==> src/rtl/final_logic.sv <==
// Receive-side VC drain: strict VC0-priority reads, routed by DEST_BIT into two output FIFOs.
// state  | meaning
// RESET  | held in reset, waits for first clock after release
// INIT   | thresholds latched, output FIFOs flushed
// IDLE   | no reads; waits for VC data and room downstream
// ACTIVE | reading VC FIFOs, one word per cycle

module final_logic_dfifo #(
    parameter int W  = 6,
    parameter int AW = 2
) (
    input  logic         clk,
    input  logic         reset,
    input  logic         flush,
    input  logic         push,
    input  logic [W-1:0] push_data,
    input  logic         pop,
    input  logic [3:0]   thr,
    output logic [W-1:0] data_out,
    output logic         full,
    output logic         empty,
    output logic         almost_full,
    output logic         almost_empty,
    output logic         error
);
    localparam int          DEPTH    = 1 << AW;
    localparam logic [AW:0] CNT_FULL = (AW+1)'(DEPTH);

    logic [W-1:0]  r_mem [DEPTH];
    logic [AW-1:0] r_wr_ptr;
    logic [AW-1:0] r_rd_ptr;
    logic [AW:0]   r_count;
    logic [W-1:0]  r_data_out;
    logic          r_error;
    logic          w_full;
    logic          w_pop_ok;
    logic          w_push_ok;
    logic [7:0]    w_cnt_ext;

    assign w_full    = (r_count == CNT_FULL);
    assign w_pop_ok  = pop & (r_count != '0);
    // a pop in the same cycle frees the slot, so a push into a full FIFO still lands
    assign w_push_ok = push & (~w_full | w_pop_ok);
    assign w_cnt_ext = 8'(r_count);

    always_ff @(posedge clk) begin
        if (w_push_ok && !flush) begin
            r_mem[r_wr_ptr] <= push_data;
        end
    end

    always_ff @(posedge clk or negedge reset) begin
        if (!reset) begin
            r_wr_ptr   <= '0;
            r_rd_ptr   <= '0;
            r_count    <= '0;
            r_data_out <= '0;
            r_error    <= 1'b0;
        end else if (flush) begin
            r_wr_ptr <= '0;
            r_rd_ptr <= '0;
            r_count  <= '0;
            r_error  <= 1'b0;
        end else begin
            if (w_push_ok) begin
                r_wr_ptr <= r_wr_ptr + 1'b1;
            end
            if (w_pop_ok) begin
                r_data_out <= r_mem[r_rd_ptr];
                r_rd_ptr   <= r_rd_ptr + 1'b1;
            end
            case ({w_push_ok, w_pop_ok})
                2'b10:   r_count <= r_count + 1'b1;
                2'b01:   r_count <= r_count - 1'b1;
                default: r_count <= r_count;
            endcase
            if ((push && !w_push_ok) || (pop && !w_pop_ok)) begin
                r_error <= 1'b1;
            end
        end
    end

    assign data_out     = r_data_out;
    assign full         = w_full;
    assign empty        = (r_count == '0);
    // a zero threshold disables almost-full; only full then holds off reads
    assign almost_full  = (thr != 4'd0) && (w_cnt_ext >= 8'(thr));
    assign almost_empty = (r_count == (AW+1)'(1));
    assign error        = r_error;
endmodule

module final_logic #(
    parameter int data_width    = 6,
    parameter int address_width = 2,
    parameter int DEST_BIT      = 4
) (
    input  logic                  clk,
    input  logic                  reset,
    input  logic                  init,
    input  logic [3:0]            Umbral_D0,
    input  logic [3:0]            Umbral_D1,
    input  logic                  empty_fifo_VC0,
    input  logic                  empty_fifo_VC1,
    input  logic [data_width-1:0] data_out_VC0,
    input  logic [data_width-1:0] data_out_VC1,
    output logic                  pop_VC0_fifo,
    output logic                  pop_VC1_fifo,
    input  logic                  pop_D0,
    input  logic                  pop_D1,
    output logic [data_width-1:0] data_out_D0,
    output logic [data_width-1:0] data_out_D1,
    output logic                  full_fifo_D0,
    output logic                  full_fifo_D1,
    output logic                  empty_fifo_D0,
    output logic                  empty_fifo_D1,
    output logic                  almost_full_fifo_D0,
    output logic                  almost_full_fifo_D1,
    output logic                  almost_empty_fifo_D0,
    output logic                  almost_empty_fifo_D1,
    output logic                  error_D0,
    output logic                  error_D1,
    output logic                  idle_out,
    output logic                  active_out
);
    typedef enum logic [1:0] {
        ST_RESET  = 2'd0,
        ST_INIT   = 2'd1,
        ST_IDLE   = 2'd2,
        ST_ACTIVE = 2'd3
    } state_t;

    state_t                r_state;
    state_t                w_next_state;
    logic [3:0]            r_thr_d0;
    logic [3:0]            r_thr_d1;
    logic                  r_rd_valid;
    logic                  r_rd_src;
    logic                  w_pause;
    logic                  w_flush;
    logic                  w_pop_vc0;
    logic                  w_pop_vc1;
    logic                  w_push_d0;
    logic                  w_push_d1;
    logic [data_width-1:0] w_rd_word;

    // destination is unknown until the read completes, so either FIFO filling pauses both
    assign w_pause = almost_full_fifo_D0 | full_fifo_D0 | almost_full_fifo_D1 | full_fifo_D1;
    assign w_flush = (r_state == ST_INIT);

    always_ff @(posedge clk or negedge reset) begin
        if (!reset) begin
            r_state <= ST_RESET;
        end else begin
            r_state <= w_next_state;
        end
    end

    always_comb begin
        w_next_state = r_state;
        w_pop_vc0    = 1'b0;
        w_pop_vc1    = 1'b0;
        if (r_state == ST_ACTIVE) begin
            w_pop_vc0 = !empty_fifo_VC0 && !w_pause;
            w_pop_vc1 = !empty_fifo_VC1 && empty_fifo_VC0 && !w_pause;
        end
        if (init) begin
            w_next_state = ST_INIT;
        end else begin
            case (r_state)
                ST_RESET: w_next_state = ST_INIT;
                ST_INIT:  w_next_state = ST_IDLE;
                ST_IDLE: begin
                    if ((!empty_fifo_VC0 || !empty_fifo_VC1) && !w_pause) begin
                        w_next_state = ST_ACTIVE;
                    end
                end
                ST_ACTIVE: begin
                    if ((empty_fifo_VC0 && empty_fifo_VC1) || w_pause) begin
                        w_next_state = ST_IDLE;
                    end
                end
                default: w_next_state = ST_RESET;
            endcase
        end
    end

    always_ff @(posedge clk or negedge reset) begin
        if (!reset) begin
            r_rd_valid <= 1'b0;
            r_rd_src   <= 1'b0;
            r_thr_d0   <= 4'd0;
            r_thr_d1   <= 4'd0;
        end else begin
            r_rd_valid <= w_pop_vc0 | w_pop_vc1;
            r_rd_src   <= w_pop_vc1;
            if (w_flush) begin
                r_thr_d0 <= Umbral_D0;
                r_thr_d1 <= Umbral_D1;
            end
        end
    end

    assign w_rd_word = r_rd_src ? data_out_VC1 : data_out_VC0;
    assign w_push_d0 = r_rd_valid & ~w_rd_word[DEST_BIT];
    assign w_push_d1 = r_rd_valid & w_rd_word[DEST_BIT];

    final_logic_dfifo #(.W(data_width), .AW(address_width)) u_d0 (
        .clk          (clk),
        .reset        (reset),
        .flush        (w_flush),
        .push         (w_push_d0),
        .push_data    (w_rd_word),
        .pop          (pop_D0),
        .thr          (r_thr_d0),
        .data_out     (data_out_D0),
        .full         (full_fifo_D0),
        .empty        (empty_fifo_D0),
        .almost_full  (almost_full_fifo_D0),
        .almost_empty (almost_empty_fifo_D0),
        .error        (error_D0)
    );

    final_logic_dfifo #(.W(data_width), .AW(address_width)) u_d1 (
        .clk          (clk),
        .reset        (reset),
        .flush        (w_flush),
        .push         (w_push_d1),
        .push_data    (w_rd_word),
        .pop          (pop_D1),
        .thr          (r_thr_d1),
        .data_out     (data_out_D1),
        .full         (full_fifo_D1),
        .empty        (empty_fifo_D1),
        .almost_full  (almost_full_fifo_D1),
        .almost_empty (almost_empty_fifo_D1),
        .error        (error_D1)
    );

    assign pop_VC0_fifo = w_pop_vc0;
    assign pop_VC1_fifo = w_pop_vc1;
    assign idle_out     = (r_state == ST_IDLE);
    assign active_out   = (r_state == ST_ACTIVE);
endmodule
==> config.mk <==
export PLATFORM = asap7
export DESIGN_NAME = final_logic
export DESIGN_NICKNAME = d
export VERILOG_FILES = /design/src/rtl/final_logic.sv
export SDC_FILE = /design/constraint.sdc
export NUM_CORES = 1
export LEC_CHECK = 0
export BUFFER_PORTS_ARGS = -buffer_cell BUFx2_ASAP7_75t_R
export CAP_MARGIN = 40
export CELL_PAD_IN_SITES_DETAIL_PLACEMENT = 0
export CELL_PAD_IN_SITES_GLOBAL_PLACEMENT = 1
export CORE_MARGIN = 1
export CORE_UTILIZATION = 48
export CORNER = BC
export DETAILED_ROUTE_END_ITERATION = 10
export PLACE_DENSITY = 0.91
export SYNTH_ARGS = -nofsm -noshare
export SYNTH_HDL_FRONTEND = slang
export SYNTH_SLANG_ARGS = --single-unit
==> constraint.sdc <==
# times in ps, capacitances in fF
create_clock -name clk -period 210 [get_ports clk]
set_clock_uncertainty 10 [all_clocks]
set_input_delay 21 -clock clk [delete_from_list [all_inputs] [get_ports clk]]
set_output_delay 21 -clock clk [all_outputs]
set_load 1 [all_outputs]
==> key figures, run 1 <==
Global routing
  – Pin count of the biggest net entering global routing: 28
  – Gr usage total: between 8 and 9%
  – First-pass GRT wire length: a little over 2000 µm
  – Number of global-route vias before repair: 4550
  – Gr ovfl total: 0

Synthesis
  – Netlist Area Pre-Place: 67.6 µm²
  – Syn_area_per_cell: between 0.1 and 0.15 µm²
  – Synth Flop Type: DFFHQNx1
  – Register area share after synthesis: 43.1%
  – Flops & latches, synth: 88
  – Asr flop ratio synth: roughly 45%
  – Synth top cells by count: INVx1, NAND2x1, DFFHQNx1
  – Share of the synthesized area in the top cell type: between 20% and 30%
  – Yosys warns: 1
  – Synth area leader: DFFASRHQNx1
  – Post-synth cell types: 40
  – Count leader, synth: INVx1
  – Cells after Synth: between 500 and 600
  – Synth area leaders: DFFASRHQNx1, DFFHQNx1, NAND2x1, AOI21x1, OA211x2

STA
  – Final slew viol count: 0
  – Slew headroom: a little over two thirds
  – Min cycle time layout: between 200 and 250 ps
  – PnR worst setup slack: -36.4 ps
  – WHS: 2.52 ps
  – Final hold vios: 0
  – Worst Tran Pin Value: slightly below 100 ps
  – Final period util: 117%
  – FMAX: slightly above 4000 MHz
  – RSZ-0062 raised after global routing: yes
  – Final setup fails: 4

Worst setup path
  – Worst r2r dst: u_d0.r_count[0]$_DFFE_PN0P_
  – Critical path capture point type: primary output
  – Stages on the worst setup path: 6
  – Worst Path Buf+Inv: 2
  – Startpoint types: flop
  – Critical path required time: around 180 ps
  – WP data arrival: between 200 and 250 ps
  – WS Path Type: reg -> out
  – CP max FO: 4
  – R2R depth: 7
  – CP startpoint: u_d1.r_count[1]$_DFFE_PN0P_
  – FF-to-FF setup slack: 6 ps
  – CP Cell Sequence: BUFx3, OA211x2, OAI22x1, AOI221x1, AND4x1, BUFx3
  – Cell family with most CP delay: compound AO/OA/AOI/OAI gates
  – Critical path's slowest cell: DFFASRHQNx1
  – RR Startpoint: u_d0.r_count[1]$_DFFE_PN0P_
  – Most used cell, CP: BUFx3
  – Critical path's largest stage delay: between 40 and 50 ps

Finish
  – Final nets: about 680
  – Finished Layout Cells: approximately 740
  – Share of post-route cells with drive strength above 1: 41.6%
  – Antenna cell count: 0
  – Layout area overhead: 20.1%
  – Post-layout util: 59.1%

Placed design
  – Dpl ws: 7.22 ps
  – Placed cells: 675
  – DP HPWL: 909 µm
  – Final GP Congestion: between 0.5 and 0.6
  – Buffers on Ports: 52

Die
  – Starting density of the core: slightly below 50%
  – Core area: roughly 140 µm²
  – Die width: roughly 14 µm
  – Die span in y: between 10 and 15 µm
  – Row count: between 40 and 50
  – Die area: around 190 µm²
  – # IOs: between 50 and 60

Pwr
  – Static power due to leakage: ~50 nW
  – Power Dens Cells: 29200 nW/µm²
  – Worst VDD drop: about 9000 µV
  – Total chip power: 2.37 mW

CTS
  – Num CTS Buffers: 9
  – Sinks on Clock Net: just under 90
  – Skew-Pair Late Insertion Delay: between 40 and 50 ps
  – Clock Tree Root: BUFx4
  – TritonCTS clock tree: done
  – H-Tree Depth: 3
  – CTS max path bufs: 2
  – Worst-path clk slew: approximately 20 ps

Detailed routing
  – Routed wire per std cell: approximately 1.7 µm
  – DRC viols: 0
  – DRT Wirelength: between 1000 and 1500 µm
  – DRT Pass-1 Iters: 4
  – Vias: 4807
  – Initial drt markers: between 100 and 150
  – Post-route ant nets: 0
  – Vias per cell: approximately 6.5

Worst hold path
  – Hold EP: u_d0.r_mem[1][0]$_DFFE_PP_
  – Hold Startpoint: data_out_VC0[0]
  – Worst hold path depth: 5
  – Hold WC Path Type: in -> reg

Run status
  – Violated checks: negative setup slack
  – Outcome: complete, but fails checks

Job
  – Max Cap Violations: 0
## worst max path at each step
stage,to
floorplan,u_d1.r_mem[0][5]$_DFFE_PP_
global placement,pop_VC1_fifo
detailed placement,u_d0.data_out[0]$_DFFE_PN0P_
CTS,pop_VC1_fifo
global route,pop_VC1_fifo
finish,pop_VC1_fifo
## worst min-delay path: cells and delay by family
kind | cells | cell delay [ps]
buffers and inverters | 1 | 11
AO/OA/AOI/OAI | 2 | 29
AND/OR/NAND/NOR | 2 | 13
## routing by layer
metal	share of wire [%]	GRT usage (%)	vias to the layer above	wire (µm)
M1	-	-	1927	-
M2	38	17.8	2615	487
M3	50	16.8	228	633
M4	8.6	2.65	37	109
M5	2.8	3.13	0	35
M6	0	0	0	0
M7	0	0	-	0
## flip-flops by register name, indices dropped and copies added (netlist names)
register       flops
u_d1.r_wr_ptr      2
r_thr_d0           4
u_d1.error         1
r_state            2
r_thr_d1           4
u_d0.r_rd_ptr      2
r_rd_valid         1
r_rd_src           1
u_d1.data_out      6
u_d1.r_mem        24
u_d1.r_rd_ptr      2
u_d0.r_wr_ptr      2
u_d0.error         1
u_d0.r_count       3
u_d0.data_out      6
u_d1.r_count       3
u_d0.r_mem        24
## placed cells by master (no fill, tap or decap), types with 31 or more instances in the layout
cell type | synthesis | routed
AOI21x1 | 35 | 35
DFFHQNx1 | 48 | 48
DFFASRHQNx1 | 40 | 40
OA21x2 | 34 | 34
OA211x2 | 31 | 31
BUFx2 | 16 | 91
INVx1 | 72 | 69
AND2x2 | 33 | 32
NAND2x1 | 53 | 53
TIEHIx1 | 1 | 40
## timing repair
action                                  CTS  global route
resized for setup                        10             6
hold buffers                             35             6
setup buffers                             9             3
endpoints found under the hold margin    56             3
pin swaps                                 9             3
endpoints found under the setup margin    4            19
## metrics by stage
| step | cell area [µm²] | setup TNS (ps) |
|---|---|---|
| floorplan | 69.3 | 0 |
| global placement | 74.9 | 0 |
| detailed placement | 74.9 | 0 |
| CTS | 80.4 | -74.2 |
| global route | 81.2 | -97.1 |
| finish | 81.2 | -71.4 |
## where the power goes
group	switching, mW	internal (mW)
sequential	0.126	0.851
combinational	0.445	0.521
clock	0.226	0.198
total	0.796	1.57
## cell families (layout without fill, tap and decap cells)
logic type / count (synthesis) / count (layout) / synth area share [%]
AND/OR/NAND/NOR: 167 / 167 / 23.4
AO/OA/AOI/OAI: 140 / 140 / 22.7
buffers and inverters: 104 / 215 / 9.23
flip-flops: 88 / 88 / 43.1
XOR/XNOR: 6 / 6 / 1.45
other: 1 / 40 / 0.0647
## final cells by class
class | count | area [µm²]
Clock buffer | 13 | 1.62
Clock inverter | 3 | 0.262
Fill cell | 715 | 56.1
Inverter | 74 | 3.32
Multi-Input combinational cell | 313 | 32.5
Sequential cell | 88 | 29.2
Tap cell | 86 | 2.51
Tie cell | 40 | 1.75
Timing Repair Buffer | 125 | 10.1
No activity file was read; power rests on OpenSTA's default activity.
==> run 2: changes to the inputs <==
--- a/config.mk
+++ b/config.mk
@@ -14,6 +14,7 @@
 export CORNER = BC
 export DETAILED_ROUTE_END_ITERATION = 10
 export PLACE_DENSITY = 0.91
+export RECOVER_POWER = 50
 export SYNTH_ARGS = -nofsm -noshare
 export SYNTH_HDL_FRONTEND = slang
 export SYNTH_SLANG_ARGS = --single-unit
==> key figures, run 2 (synthesized netlist as in run 1, its figures left out) <==
CTS
  – Skew-Pair Late Insertion Delay: about 49 ps
  – CTS max path bufs: 2
  – Worst-path clk slew: just over 20 ps
  – TritonCTS clock tree: done
  – Num CTS Buffers: 9
  – Clock Tree Root: BUFx4
  – H-Tree Depth: 3
  – Sinks on Clock Net: 88

Pwr
  – Total chip power: between 2 and 2.5 mW
  – Combinational share of power: 40.8%
  – Sw frac: about a third
  – Power Dens Cells: between 20000 and 30000 nW/µm²
  – Worst VDD drop: ~9000 µV
  – Clock power share: 17.9%
  – Reg power frac: 41.3%
  – Int Power: between 1.5 and 2 mW
  – P_sw: between 700 and 800 µW
  – Static power due to leakage: about 50 nW

Placed design
  – Buffers on Ports: 52
  – Area after DPL: around 75 µm²
  – Final GP Congestion: ~0.54
  – DP HPWL: just over 900 µm

Worst hold path
  – Hold WC Path Type: in -> reg

Finish
  – Fillers: 717
  – Most frequent cells in the layout: BUFx2, INVx1, NAND2x1
  – Layout area overhead: 20.0%
  – Commonest non-fill, non-tap cell in the layout: BUFx2
  – Post-route cell area: a little over 80 µm²
  – Top Registers: u_d0.r_mem (24), u_d1.r_mem (24)
  – Antenna cell count: 0
  – Final nets: ~680
  – Share of post-route cells with drive strength above 1: around two fifths

Worst setup path
  – WS Path Type: reg -> out
  – Critical path capture point type: primary output
  – Cell family with most CP delay: compound AO/OA/AOI/OAI gates
  – Critical path's largest stage delay: between 40 and 50 ps
  – Most used cell, CP: BUFx3
  – Critical path required time: about 180 ps
  – CP Cell Sequence: BUFx3, OA211x2, OAI22x1, AOI221x1, AND4x1, BUFx3
  – Worst Path Buf+Inv: 2
  – Critical path's slowest cell: DFFASRHQNx1
  – Startpoint types: flop
  – WP data arrival: between 200 and 250 ps
  – CP max FO: 4

Detailed routing
  – Initial drt markers: about 110
  – DRT Pass-1 Iters: 4
  – DRT Wirelength: between 1000 and 1500 µm
  – Post-route ant nets: 0
  – Vias per cell: approximately 6.5
  – DRC viols: 0
  – Vias: around 4.8k
  – Routed wire per std cell: 1.71 µm

STA
  – Final setup fails: 4
  – Final hold vios: 0
  – Slew headroom: a little under 70%
  – RSZ-0062 raised after global routing: yes
  – Fin Setup TNS: -71.4 ps
  – Final slew viol count: 0
  – Final period util: 117%
  – Min cycle time layout: about 250 ps
  – PnR worst setup slack: -36.4 ps
  – FMAX: just over 4000 MHz
  – Worst Tran Pin Value: approximately 100 ps

Die
  – Die width: roughly 14 µm
  – Die area: between 150 and 200 µm²
  – Core area: roughly 140 µm²
  – Row count: 43
  – Starting density of the core: just under 50%
  – # IOs: 53
  – Die span in y: about 14 µm

Global routing
  – Gr usage total: a little over 8%
  – First-pass GRT wire length: between 2000 and 2500 µm
  – Gr ovfl total: 0
  – Pin count of the biggest net entering global routing: 28
  – Number of global-route vias before repair: 4550

Job
  – Max Cap Violations: 0

Run status
  – Violated checks: negative setup slack
  – Outcome: complete, but fails checks
run 2: per-stage QoR:
step / hold WS, ps / setup slack, ps / instances / utilization, %
after floorplan: -5.90 / 7.94 / 545 / -
after global placement: 18.5 / 11.0 / 675 / 54.5
after detailed placement: 18.7 / 7.22 / 675 / 54.5
after CTS: 0.306 / -35.6 / 735 / 58.5
after global routing: 0.186 / -44.5 / 742 / 59.1
final: 2.40 / -36.4 / 742 / 59.1
run 2: final cells by class:
cell class                 count  area, µm²  area share, %
clock buffer                  13       1.62           2.00
clock inverter                 3      0.262          0.324
inverter                      74       3.32           4.10
multi-input combinational    313       32.5           40.1
sequential                    88       29.2           36.0
tap                           86       2.51           3.09
tie                           40       1.75           2.16
timing repair buffer         125       10.0           12.3
run 2: path summary, 6_finish.rpt:
| check | cells past startpoint | start | slack [ps] | to |
|---|---|---|---|---|
| setup / recovery | 6 | u_d1.r_count[1]$_DFFE_PN0P_ | -36 | pop_VC1_fifo |
| hold / removal | 5 | data_out_VC0[0] | 2 | u_d0.r_mem[1][0]$_DFFE_PP_ |
| setup reg to reg | 7 | u_d0.r_count[1]$_DFFE_PN0P_ | 6 | u_d0.r_count[0]$_DFFE_PN0P_ |
| hold reg to reg | 1 | u_d1.r_mem[2][4]$_DFFE_PP_ | 23 | u_d1.r_mem[2][4]$_DFFE_PP_ |
| max in group asynchronous | 5 | reset | 124 | u_d0.data_out[3]$_DFFE_PN0P_ |
| min in group asynchronous | 4 | reset | 6 | u_d1.r_rd_ptr[1]$_DFFE_PN0P_ |
run 2: worst min-delay path, cell delays in order:
cell and delay, ps:
BUFx2 11, NAND2x1 6, OA21x2 18, NAND2x1 7, OA21x2 11
run 2: what timing repair did:
item	CTS	global route
pin swaps	9	3
endpoints found under the hold margin	56	3
setup buffers	9	3
hold buffers	35	6
gates resized for setup	10	6
endpoints found under the setup margin	4	19
run 2: metal layers:
metal,wire [µm],GRT usage (%)
M4,113,2.65
M7,0,0
M6,0,0
M2,483,17.8
M5,35,3.13
M3,634,16.8
run 2: power by group through the flow:
stage / registers, mW / clock network, mW / logic [mW]
2_1_floorplan: 0.983 / 0 / 0.761
6_report: 0.977 / 0.424 / 0.964
5_1_grt: 0.987 / 0.448 / 1.01
4_1_cts: 0.978 / 0.429 / 0.951
3_3_place_gp: 0.998 / 0 / 0.888
3_5_place_dp: 1.00 / 0 / 0.897
==> run 3: changes to the inputs <==
--- a/config.mk
+++ b/config.mk
@@ -13,6 +13,7 @@
 export CORE_UTILIZATION = 48
 export CORNER = BC
 export DETAILED_ROUTE_END_ITERATION = 10
+export MAX_ROUTING_LAYER = M5
 export PLACE_DENSITY = 0.91
 export RECOVER_POWER = 50
 export SYNTH_ARGS = -nofsm -noshare
==> key figures, run 3 (synthesized netlist as in run 1, its figures left out) <==
Finish
  – Fillers: 720
  – Most frequent cells in the layout: BUFx2, INVx1, NAND2x1
  – Commonest non-fill, non-tap cell in the layout: BUFx2
  – Post-route cell area: between 80 and 90 µm²
  – Top Registers: u_d0.r_mem (24), u_d1.r_mem (24)
  – Layout area overhead: 19.5%
  – Register Area: slightly below 30 µm²
  – Finished Layout Cells: 738
  – Area occupied by multi-input gates: between 30 and 40 µm²
  – Share of post-route cells with drive strength above 1: 41.3%
  – Final nets: approximately 670
  – Antenna cell count: 0

Pwr
  – Int Power: around 1.5 mW
  – Total chip power: 2.34 mW
  – P_sw: between 700 and 800 µW
  – Clock power share: between 10% and 20%
  – Combinational share of power: 41.6%
  – Power Dens Cells: 29000 nW/µm²
  – Sw frac: between 30% and 40%
  – Reg power frac: 41.6%
  – Static power due to leakage: a little under 50 nW
  – Worst VDD drop: a little under 10000 µV

STA
  – Slew headroom: 66.7%
  – FMAX: roughly 4200 MHz
  – Final slew viol count: 0
  – Final period util: 114%
  – Min cycle time layout: 240 ps
  – Final setup fails: 4
  – RSZ-0062 raised after global routing: yes
  – WHS: between 2 and 2.5 ps
  – Final hold vios: 0
  – Worst Tran Pin Value: 107 ps
  – PnR worst setup slack: -29.9 ps

Global routing
  – First-pass GRT wire length: 2080 µm
  – Gr ovfl total: 0
  – Number of global-route vias before repair: roughly 4.5k
  – Gr usage total: 10.8%
  – Pin count of the biggest net entering global routing: 29

Die
  – Core area: around 140 µm²
  – Die area: between 150 and 200 µm²
  – Die width: ~14 µm
  – # IOs: 53
  – Die span in y: ~14 µm
  – Starting density of the core: between 40 and 50%
  – Row count: 43

Placed design
  – Buffers on Ports: 52
  – Dpl ws: approximately 7.4 ps
  – Area after DPL: 74.9 µm²
  – DP HPWL: ~900 µm
  – Final GP Congestion: approximately 0.57
  – Placed cells: approximately 680

Worst setup path
  – WP data arrival: around 210 ps
  – Worst Path Buf+Inv: 1
  – CP max FO: 3
  – WS Path Type: reg -> out
  – Critical path capture point type: primary output
  – Startpoint types: flop
  – Critical path required time: about 180 ps
  – FF-to-FF setup slack: between 5 and 6 ps
  – Most used cell, CP: AND2x4
  – Critical path's largest stage delay: just under 50 ps
  – CP Cell Sequence: AND2x4, AND2x4, OR3x1, AOI221x1, AND4x1, BUFx3
  – Critical path's slowest cell: DFFASRHQNx1
  – Cell family with most CP delay: simple AND/OR/NAND/NOR gates

CTS
  – Worst-path clk slew: slightly above 20 ps
  – Clock Tree Root: BUFx4
  – Skew-Pair Late Insertion Delay: around 48 ps
  – TritonCTS clock tree: done
  – Sinks on Clock Net: 88
  – Num CTS Buffers: 9
  – H-Tree Depth: 3
  – CTS max path bufs: 2

Detailed routing
  – Post-route ant nets: 0
  – Initial drt markers: roughly 130
  – Routed wire per std cell: 1.70 µm
  – Vias per cell: approximately 6.5
  – M3 Wirelength: 641 µm
  – Max Used Layer: M5
  – DRC viols: 0
  – DRT Wirelength: about 1300 µm
  – DRT Pass-1 Iters: 3
  – M4 routed WL: ~90 µm
  – Vias: 4825
  – M2 wire length: approximately 490 µm

Job
  – Max Cap Violations: 0

Run status
  – Outcome: complete, but fails checks
  – Violated checks: negative setup slack

Worst hold path
  – Hold WC Path Type: in -> reg
==> run 3: cell count changes in the layout (fill, tap and decap cells not counted) <==
cell and change:
INVx5 +1, BUFx12 +1, BUFx6f +2, BUFx2 -6
INVx3 -1, BUFx24 -1
==> run 3: path summary, 6_finish.rpt <==
check	end	cells after the start	startpoint
worst max-delay path	pop_VC1_fifo	6	u_d1.r_count[0]$_DFFE_PN0P_
worst min-delay path	u_d0.r_mem[1][1]$_DFFE_PP_	5	data_out_VC1[1]
worst max register to register	u_d0.r_count[0]$_DFFE_PN0P_	8	u_d0.r_count[0]$_DFFE_PN0P_
worst min register to register	u_d1.r_mem[2][4]$_DFFE_PP_	1	u_d1.r_mem[2][4]$_DFFE_PP_
max in group asynchronous	u_d0.r_rd_ptr[1]$_DFFE_PN0P_	5	reset
min in group asynchronous	u_d1.data_out[0]$_DFFE_PN0P_	4	reset
==> run 3: power groups by stage <==
stage | Clock, mW | Combinational (mW) | Sequential, mW
2_1_floorplan | 0 | 0.761 | 0.983
4_1_cts | 0.398 | 0.959 | 0.976
6_report | 0.393 | 0.974 | 0.974
3_3_place_gp | 0 | 0.888 | 0.998
5_1_grt | 0.417 | 1.02 | 0.985
3_5_place_dp | 0 | 0.896 | 1.00
==> run 3: repair_timing <==
item                                   in CTS  in global routing
setup buffers                               8                  3
setup endpoints to repair                   4                 20
endpoints found under the hold margin      56                  1
resized for setup                          14                  6
hold buffers                               35                  2
pin swaps                                  10                  6
==> run 3: metal layers <==
layer / GRT usage, % / vias to the layer above
M3: 17.2 / 217
M2: 18.3 / 2664
M1: - / 1919
M6: - / 0
M4: 2.22 / 25
M7: - / -
M5: 2.53 / 0
==> run 3: worst register-to-register path, delay by kind of cell, from the launching register on <==
kind | cells | stage delay (ps)
xor gates and xnor gates | 2 | 38
buffers and inverters | 3 | 44
DFF | 1 | 47
and+or+nand+nor | 3 | 55
==> run 3: final cells by class <==
class	instances	area share, %
Clock buffer	13	1.75
Inverter	74	4.11
Timing Repair Buffer	121	12.2
Tap cell	86	3.10
Multi-Input combinational cell	313	40.2
Sequential cell	88	36.1
Clock inverter	3	0.361
Tie cell	40	2.17
==> run 3: through the flow <==
stage	util (%)	TNS, ps
2_1_floorplan	-	0
5_1_grt	58.8	-92.9
6_report	58.8	-55.8
4_1_cts	58.5	-63.3
3_3_place_gp	54.5	0
3_5_place_dp	54.5	0
